## src/rtl/counter_mod_updown.sv

```systemverilog
// Up/down modulo counter with prescaler, synchronous clear/load, wrap or saturate
// at the bounds, a one-cycle terminal-count pulse and a sticky overflow flag.
module counter_mod_updown #(
    parameter int     WIDTH    = 8,
    parameter longint MODULUS  = 256,
    parameter int     SATURATE = 0,
    parameter int     PRESCALE = 1
) (
    input  logic             clk,
    input  logic             reset_n,
    input  logic             ena,
    input  logic             up_dn,
    input  logic             clr,
    input  logic             load,
    input  logic [WIDTH-1:0] load_val,
    output logic [WIDTH-1:0] result,
    output logic             tc,
    output logic             ovf
);

    localparam int               PS_W    = (PRESCALE > 1) ? $clog2(PRESCALE) : 1;
    localparam logic [PS_W-1:0]  PS_LAST = PS_W'(PRESCALE - 1);
    localparam logic [WIDTH-1:0] MAX_VAL = WIDTH'(MODULUS - 1);

    logic [PS_W-1:0]  presc;
    logic [WIDTH-1:0] step_next;
    logic             at_bound;
    logic             step_now;

    // Comparing against MAX_VAL keeps the test in WIDTH bits even when MODULUS = 2**WIDTH.
    function automatic logic [WIDTH-1:0] clamp_load(input logic [WIDTH-1:0] v);
        return (v > MAX_VAL) ? MAX_VAL : v;
    endfunction

    function automatic logic [WIDTH-1:0] step_value(input logic [WIDTH-1:0] cur,
                                                    input logic dir);
        logic [WIDTH-1:0] nxt;
        if (dir) begin
            if (cur == MAX_VAL)
                nxt = (SATURATE != 0) ? cur : '0;
            else
                nxt = cur + WIDTH'(1);
        end else begin
            if (cur == '0)
                nxt = (SATURATE != 0) ? cur : MAX_VAL;
            else
                nxt = cur - WIDTH'(1);
        end
        return nxt;
    endfunction

    always_comb begin
        step_next = step_value(result, up_dn);
        at_bound  = up_dn ? (result == MAX_VAL) : (result == '0);
        step_now  = ena && (presc == PS_LAST);
    end

    always_ff @(posedge clk or negedge reset_n) begin
        if (!reset_n) begin
            result <= '0;
            presc  <= '0;
            tc     <= 1'b0;
            ovf    <= 1'b0;
        end else if (clr) begin
            result <= '0;
            presc  <= '0;
            tc     <= 1'b0;
            ovf    <= 1'b0;
        end else if (load) begin
            result <= clamp_load(load_val);
            presc  <= '0;
            tc     <= 1'b0;
        end else begin
            tc <= 1'b0;
            if (step_now) begin
                presc  <= '0;
                result <= step_next;
                if (at_bound) begin
                    tc  <= 1'b1;
                    ovf <= 1'b1;
                end
            end else if (ena) begin
                presc <= presc + PS_W'(1);
            end
        end
    end

endmodule

```

## config.mk

```make
export PLATFORM = asap7
export DESIGN_NAME = counter_mod_updown
export DESIGN_NICKNAME = d
export VERILOG_FILES = /design/src/rtl/counter_mod_updown.sv
export SDC_FILE = /design/constraint.sdc
export NUM_CORES = 1
export LEC_CHECK = 0
export ABC_CLOCK_PERIOD_IN_PS = 550
export BUFFER_PORTS_ARGS = -buffer_cell BUFx2_ASAP7_75t_R
export CAP_MARGIN = 30
export CORE_ASPECT_RATIO = 1.75
export CORE_MARGIN = 2
export CORE_UTILIZATION = 39
export CORNER = BC
export DETAILED_ROUTE_END_ITERATION = 8
export SYNTH_ARGS = -nofsm -noshare
export SYNTH_HDL_FRONTEND = slang
export SYNTH_SLANG_ARGS = --single-unit
```

## constraint.sdc

```tcl
# times in ps, capacitances in fF
create_clock -name clk -period 550 [get_ports clk]
set_input_delay 27.5 -clock clk [delete_from_list [all_inputs] [get_ports clk]]
set_output_delay 27.5 -clock clk [all_outputs]
set_load 5 [all_outputs]
```

After elaboration in Yosys (flattened, before gate mapping)
Cells that the tools add are included.
{"block": "word_totals", "input_bits": 14, "register_bits": 11, "out_inout_bits": 10, "word_cells": 36}
{"block": "op_classes", "add_sub_neg": 3, "bitwise": 1, "reduce_logical": 7, "eq_ne": 2, "n_mux": 19}
{"cell": "$mux 8", "n": 6}
{"cell": "$mux 1", "n": 13}
{"cell": "$add 8x1->8 const B", "n": 1}
{"cell": "$eq 8x8->1 const B", "n": 1}
{"cell": "$logic_not 8->1", "n": 1}
{"cell": "$sub 8x1->8 const B", "n": 1}
{"cell": "$reduce_bool 2->1", "n": 2}
{"cell": "$reduce_bool 4->1", "n": 1}
{"cell": "$reduce_and 3->1", "n": 1}
{"cell": "$reduce_bool 3->1", "n": 1}
{"cell": "$ne 2x2->1 const B", "n": 1}
{"cell": "$add 1x1->1 const B", "n": 1}
{"cell": "$logic_and 1x1->1", "n": 1}
{"cell": "$not 1->1", "n": 1}

Longest topological paths before layout
Gate-level depths: netlist (run 1).
{"block": "depth", "ltp_word": 6, "ltp_mapped": 6, "depth_no_buf": 5}

Worst setup path after synthesis (run 1)
OpenSTA, ideal clock, no wires.
{"block": "synth_path", "path_type": "flip-flop to flip-flop", "from": "reg result[2]", "to": "reg ovf", "period_less_slack_ps": 191.4, "n_path_buf": 0, "path_stages_with_launch": 6, "required_time_ps": 535.3, "setup_slack_ps": 358.6, "arrival_time_ps": 176.7, "setup_time_ps": 14.7, "path_cell_list": "DFFASRHQNx1 OR4x1 OR4x1 OR3x1 AOI211x1 AO21x2"}
{"block": "synth_between", "elab_chain_len": 4, "elab_cells_between_ends": 5, "cone_classes": "eq/ne (1); mux (1); reduce/logical (3)"}
{"element": "start, declared", "line_no": "16", "source": "output logic [WIDTH-1:0] result,"}
{"element": "start signal, assigned", "line_no": "70", "source": "result <= clamp_load(load_val);"}
{"element": "start signal, assigned", "line_no": "77", "source": "result <= step_next;"}
{"element": "$eq 8x8->1 / $logic_not 8->1 (equally long branches)", "line_no": "54", "source": "at_bound = up_dn ? (result == MAX_VAL) : (result == '0);"}
{"element": "$mux 1 (*)", "line_no": "54"}
{"element": "$reduce_bool 2->1 (no line) (*)"}
{"element": "$reduce_and 3->1 (no line) (*)"}
{"element": "end signal, assigned", "line_no": "63", "source": "ovf <= 1'b0;"}
{"element": "end signal, assigned", "line_no": "68", "source": "ovf <= 1'b0;"}
{"element": "end signal, assigned", "line_no": "80", "source": "ovf <= 1'b1;"}
{"element": "end, declared", "line_no": "18", "source": "output logic ovf"}
Mark *: on every way between the ends. The rest lies on a longest branch, timed or not.
A chain may end at the register's enable or synchronous reset.

Final worst setup path (run 1)
{"block": "layout_path", "from": "reg result[0]", "to": "reg ovf"}
Same word-level chain as after synthesis.

==> run metrics, run 1 <==
leading cell types by count after synthesis 14 x INVx1_ASAP7_75t_R, 12 x OR3x1_ASAP7_75t_R, 11 x DFFASRHQNx1_ASAP7_75t_R; leading post-synthesis cells by cell area DFFASRHQNx1_ASAP7_75t_R 34%, OR3x1_ASAP7_75t_R 8.6%, INVx1_ASAP7_75t_R 5.0%, NAND2x1_ASAP7_75t_R 4.3%, AND4x1_ASAP7_75t_R 4.2%; area growth from synthesis to layout 30.5%; cell area after placement 15.5 µm²; number of antenna-violating nets in the routed design 0; average wire per standard cell around 1.6 µm; nature of the critical path startpoint flop; max-slew headroom at the worst pin 85.2%; routed vias about 1000; netlist area before placement 12.2 µm²; root cell of the clock tree BUFx2_ASAP7_75t_R; Avg Synthesized Cell Area 0.125 µm²; initial cell density of the core between 40% and 50%; worst reg-to-reg path cell count 5; post-synthesis sequential area ratio 34.3%; Yosys Warn Count 1; overall power 77.9 µW; Least-Margin Pin Slew 47.5 ps; setup total negative slack 0 ps; number of buffers added on ports 23; layout cell share with drive strength beyond 1 approximately a third; CTS tree built; initial drt markers 28; first-pass GRT wire length about 460 µm; static leakage power 7.70 nW; grt total ovfl 0; fraction of synthesis flops using an asynchronous set or reset pin 100%; Final Setup Violations 0; Yosys top cell by area DFFASRHQNx1_ASAP7_75t_R; total DRC errors in the routed layout 0; Max Cap Violations 0; height of the die ~11 µm; final cycle utilization of the critical path 37.2%; worst clock skew about 1.6 ps; pin count of the biggest net entering global routing 13; overall routing resource usage about 3.8%; post-cts sizing count 0; Peak supply drop between 0.0009 and 0.001 V; Critical Path Source result[0]; Peak Freq 4890 MHz; Max Buffers Root-to-Sink 2; Clock transition at path regs about 15 ps; Die ar. roughly 94 µm²; Via-to-Cell Ratio 5.55; kind of critical path flop to flop; shortest clock period the worst path allows after layout between 200 and 250 ps; vias in the first global route between 900 and 1000; Top-Level Pins 24; Max Fanout on Critical Path 8; post-route core utilization 54.3%; endpoint of the most critical setup path ovf; count of final hold-check violations 0; Power per Cell Area about 5000 mW/mm²; arrival time of data at the critical path endpoint 221 ps; reg2reg end ovf; dpl hpwl 239 µm; r2r setup slk 346 ps; Data required, critical path 566 ps; number of clock sinks 11; top-count cell post-synth INVx1_ASAP7_75t_R; Tightest Hold Check Type input pin to asynchronous set/reset pin; source-to-sink clock delay at the later pin of the worst-skew pair 29 ps; fraction of post-synthesis cell area in the top cell type by area 34.3%; Layout Cell Area excl Fill 15.9 µm²; start of the worst register-to-register path result[0]; flip-flop and latch count after synthesis 11; number of nets in the finished design 147; die width 8.22 µm; Top FF cell, synth DFFASRHQNx1_ASAP7_75t_R; setup repair after global routing missed its margin no; status complete, no violations; number of unique standard cell types used by synthesis 27; H-tree level count 1; FP Rows 26; GP Congestion 0.529; count of mapped cells out of synthesis 97; first drt pass iteration count 3; routed wire length 291 µm; antenna cell count 0; max-slew violations 0; number of clock buffers inserted by TritonCTS 3; Critical Path Sink Type flop; area of the core region 29.2 µm²
[layout by cell type (no fill, tap or decap), types with 2 or more instances in the layout]
cell	instances
XNOR2x2_ASAP7_75t_R	2
TIEHIx1_ASAP7_75t_R	11
OA21x2_ASAP7_75t_R	5
AO21x1_ASAP7_75t_R	4
AOI22x1_ASAP7_75t_R	2
DFFASRHQNx1_ASAP7_75t_R	11
AND3x1_ASAP7_75t_R	3
OR3x1_ASAP7_75t_R	12
NOR2x1_ASAP7_75t_R	4
AO32x1_ASAP7_75t_R	4
NAND2x1_ASAP7_75t_R	6
OAI22x1_ASAP7_75t_R	2
AOI21x1_ASAP7_75t_R	2
BUFx2_ASAP7_75t_R	28
OR4x1_ASAP7_75t_R	2
AND2x2_ASAP7_75t_R	5
INVx1_ASAP7_75t_R	14
AND4x1_ASAP7_75t_R	5
OR2x2_ASAP7_75t_R	3
[critical path, stage by stage (launching register included)]
cell and delay [ps]:
DFFASRHQNx1_ASAP7_75t_R 60, OR4x1_ASAP7_75t_R 38, OR4x1_ASAP7_75t_R 39, OR3x1_ASAP7_75t_R 25, AOI211x1_ASAP7_75t_R 14, AO21x2_ASAP7_75t_R 16
[cell type report]
class	instances	area (µm²)
Fill cell	202	13.3
Inverter	14	0.612
Tie cell	11	0.481
Multi-Input combinational cell	68	7.04
Sequential cell	11	4.17
Timing Repair Buffer	24	1.75
Tap cell	52	1.52
Clock buffer	4	0.292
[worst min-delay path by stage]
stage,slack (ps),to,cells past startpoint
after global placement,32,result[1],1
after floorplan,11,ovf,0
after CTS,9,result[2],3
after global routing,9,result[2],3
final,9,result[4],2
after detailed placement,32,result[1],1
[cell families (layout without fill, tap and decap cells)]
logic type | Yosys count | count (layout) | share of synthesized area [%]
xor gates and xnor gates | 2 | 2 | 2.64
and+or+nand+nor | 42 | 42 | 32.3
DFF | 11 | 11 | 34.3
AOI/OAI and AO/OA | 24 | 24 | 23.0
other | 1 | 11 | 0.360
buffers and inverters | 17 | 42 | 7.43
[where the power goes]
part | total, mW | switching, mW | leakage [nW] | internal [mW]
registers | 0.0271 | 0.00414 | 1.17 | 0.0229
clock network | 0.0195 | 0.00988 | 0.174 | 0.00964
logic | 0.0313 | 0.0171 | 6.36 | 0.0142
total | 0.0779 | 0.0312 | 7.70 | 0.0467
[sequential cells by signal (all words and copies together) (netlist names)]
signal  count
ovf         1
presc       1
result      8
tc          1
[through the flow]
step / worst slack [ps] / hold WS [ps] / std cells
global route: 341 / 8.73 / 184
detailed placement: 348 / 32.0 / 179
floorplan: 359 / 10.6 / 107
CTS: 346 / 8.85 / 184
finish: 346 / 9.26 / 184
global placement: 352 / 31.9 / 179
[metal layers]
| metal | global-route usage (%) | vias to the layer above | routed length (µm) |
|---|---|---|---|
| M1 | - | 403 | - |
| M2 | 7.10 | 542 | 98 |
| M3 | 8.01 | 63 | 146 |
| M4 | 2.28 | 13 | 36 |
| M5 | 1.16 | 0 | 9 |
| M6 | 0 | 0 | 0 |
| M7 | 0 | - | 0 |
[timing repair]
action,in CTS,in global routing
hold buffers,1,0
endpoints found under the hold margin,11,0
setup buffers,0,0
No activity file was read; power rests on OpenSTA's default activity.
==> run 2: changes to the inputs <==
Settings changed: ABC_CLOCK_PERIOD_IN_PS 550 to 160, PLACE_DENSITY set to 0.65.
Clock period 550 ps to 160 ps, I/O delays scaled along.
==> run 2 against run 1 <==
The run now ends with hold timing, setup timing unresolved. Die area unchanged. Critical endpoint is now result[7]. Register-to-register slack got worse by 360 ps. Final cell count increased by 13%.
==> run metrics, run 2 (same netlist as run 1, synthesis figures left out) <==
status complete, but fails checks; violated checks hold timing, setup timing; Max Fanout on Critical Path 3 (-5); nature of the critical path startpoint flop; r2r setup slk -18 ps (-364 ps); area of the core region 29.2 µm² (unchanged); pin count of the biggest net entering global routing 12 (-1); cell count after placement 198 (+11%); vias in the first global route 1135 (+25%); internal power 181 µW (+290%); Data required, critical path 177 ps (-389 ps); dpl hpwl 272 µm (+14%); number of clock buffers inserted by TritonCTS 3 (unchanged); layout cell share with drive strength beyond 1 45.5% (+11 points); most numerous cell on the critical path AND4x1_ASAP7_75t_R; grt total ovfl 0 (unchanged); FP Rows 26 (unchanged); Final Setup Violations 5 (+5); antenna cell count 0 (unchanged); setup total negative slack -56.4 ps (-56.4 ps); max-slew headroom at the worst pin 86.2% (+0.99 points); GP Congestion 0.531 (+0.40%); Crit path largest cell delay 47 ps (-13 ps); first-pass GRT wire length 529 µm (+16%); Via-to-Cell Ratio 5.61 (+1.1%); count of placed standard cells in the final layout, fillers left out 208 (+13%); number of antenna-violating nets in the routed design 0 (unchanged); max-slew violations 0 (unchanged); routed wire length 335 µm (+15%); root cell of the clock tree BUFx2_ASAP7_75t_R; arrival time of data at the critical path endpoint 196 ps (-25 ps); most used cells in the layout excluding fill and tap cells 32 x BUFx2_ASAP7_75t_R, 19 x BUFx3_ASAP7_75t_R, 13 x INVx1_ASAP7_75t_R; Power per Cell Area 16600 mW/mm² (+240%); worst path setup slack after routing -18.3 ps (-364 ps); sequential share of power 29.1% (-5.6 points); number of buffers added on ports 23 (unchanged); average wire per standard cell 1.61 µm (+1.8%); kind of critical path flop to flop; total DRC errors in the routed layout 0 (unchanged); height of the die 11.4 µm (unchanged); static leakage power 9.90 nW (+28%); area growth from synthesis to layout 47.8%; net switching power figure 118 µW (+280%); die width 8.22 µm (unchanged); clock share of power 23.7% (-1.4 points); CTS tree built; switching power share of the total 39.5% (-0.53 points); routed vias 1167 (+14%); number of nets in the finished design 171 (+16%); worst clock skew 2.13 ps (+0.557 ps); worst hold margin -0.139 ps (-9.40 ps); Critical Path Sink Type flop; initial cell density of the core 41.7% (unchanged); Critical Path Source result[2]; register ranked first by flip-flop count result; flip-flop count of the largest register, all copies and words added 8 (unchanged); source-to-sink clock delay at the later pin of the worst-skew pair 30 ps (about the same); Max Buffers Root-to-Sink 2 (unchanged); number of clock sinks 11 (unchanged); H-tree level count 1 (unchanged); count of final hold-check violations 2 (+2); Max Cap Violations 0 (unchanged); setup repair after global routing missed its margin yes; reg2reg end result[7]; logic gate share of total power 47.2% (+7.0 points); Peak Freq 5610 MHz (+15%); slowest cell on the critical path DFFASRHQNx1_ASAP7_75t_R; shortest clock period the worst path allows after layout 178 ps (-26.1 ps); Least-Margin Pin Slew 44.3 ps (-3.16 ps); Peak supply drop 0.00368 V (+280%); Tightest Hold Check Type input pin to asynchronous set/reset pin; worst path cell trace BUFx3 > AND4x1 > AND4x1 > AND2x2 > OA21x2 > OR3x1; Top-Level Pins 24 (unchanged); worst reg-to-reg path cell count 6 (+1); Die ar. 93.6 µm² (unchanged); final cycle utilization of the critical path 111% (+74 points); first drt pass iteration count 3 (unchanged); endpoint of the most critical setup path result[7]; most common cell after layout, fill and taps aside BUFx2_ASAP7_75t_R; start of the worst register-to-register path result[2]; Clock transition at path regs 17 ps (+2 ps); overall routing resource usage 4.45% (+0.63 points); initial drt markers 23 (-18%)
==> run 2: changes by cell type in the layout (fill, tap and decap cells not counted) <==
cell / change
INVx2_ASAP7_75t_R: +1
INVx1_ASAP7_75t_R: -1
BUFx2_ASAP7_75t_R: +4
BUFx6f_ASAP7_75t_R: +1
BUFx3_ASAP7_75t_R: +19
==> run 2: worst max-delay path, delay by kind of cell (launching register included) <==
| kind | cells | cell delay (ps) |
|---|---|---|
| and+or+nand+nor | 4 | 84 |
| buffers and inverters | 1 | 17 |
| AOI/OAI and AO/OA | 1 | 17 |
| DFF | 1 | 47 |
==> run 2: power by group through the flow <==
stage                     registers, mW  clock network [mW]  logic (mW)
after global routing             0.0871              0.0744       0.146
after CTS                        0.0867              0.0714       0.140
final                            0.0867              0.0707       0.141
after global placement           0.0885                   0       0.135
after floorplan                  0.0917                   0      0.0866
after detailed placement         0.0885                   0       0.136
==> run 2: cell type report <==
type	instances	area, µm²
Clock buffer	4	0.292
Timing Repair Buffer	48	3.85
Fill cell	182	11.2
Multi-Input combinational cell	68	7.04
Sequential cell	11	4.17
Tap cell	52	1.52
Tie cell	11	0.481
Inverter	14	0.627
==> run 2: worst min-delay path by stage <==
stage,to
after floorplan,ovf
after global placement,result[3]
after detailed placement,result[4]
after CTS,result[3]
after global routing,result[4]
final,result[4]
==> run 2: timing repair <==
action | in CTS | in global routing
hold buffers | 5 | 0
setup buffers | 2 | 1
resized for setup | 1 | 2
hold endpoints to repair | 14 | 0
pin swaps | 10 | 1
endpoints found under the setup margin | 6 | 8
cloned | 0 | 0
==> run 2: per-layer routing <==
metal | GRT usage (%) | up-vias | routed length, µm | part of all wire (%)
M1 | - | 451 | - | -
M4 | 1.53 | 17 | 26 | 7.8
M7 | 0 | - | 0 | 0
M6 | 0 | 0 | 0 | 0
M5 | 1.78 | 0 | 17 | 5.1
M3 | 10.1 | 76 | 178 | 53
M2 | 7.93 | 623 | 112 | 33
==> run 2: per-stage QoR <==
stage               setup WS, ps  util (%)  power [mW]  instance area (µm²)
finish                     -18.3      61.6       0.298                 18.0
CTS                        -16.5      61.4       0.298                 17.9
global route               -20.8      61.6       0.308                 18.0
detailed placement         -16.7      58.8       0.225                 17.2
global placement           -14.5      58.8       0.224                 17.2
floorplan                  -30.7         -       0.178                 12.6
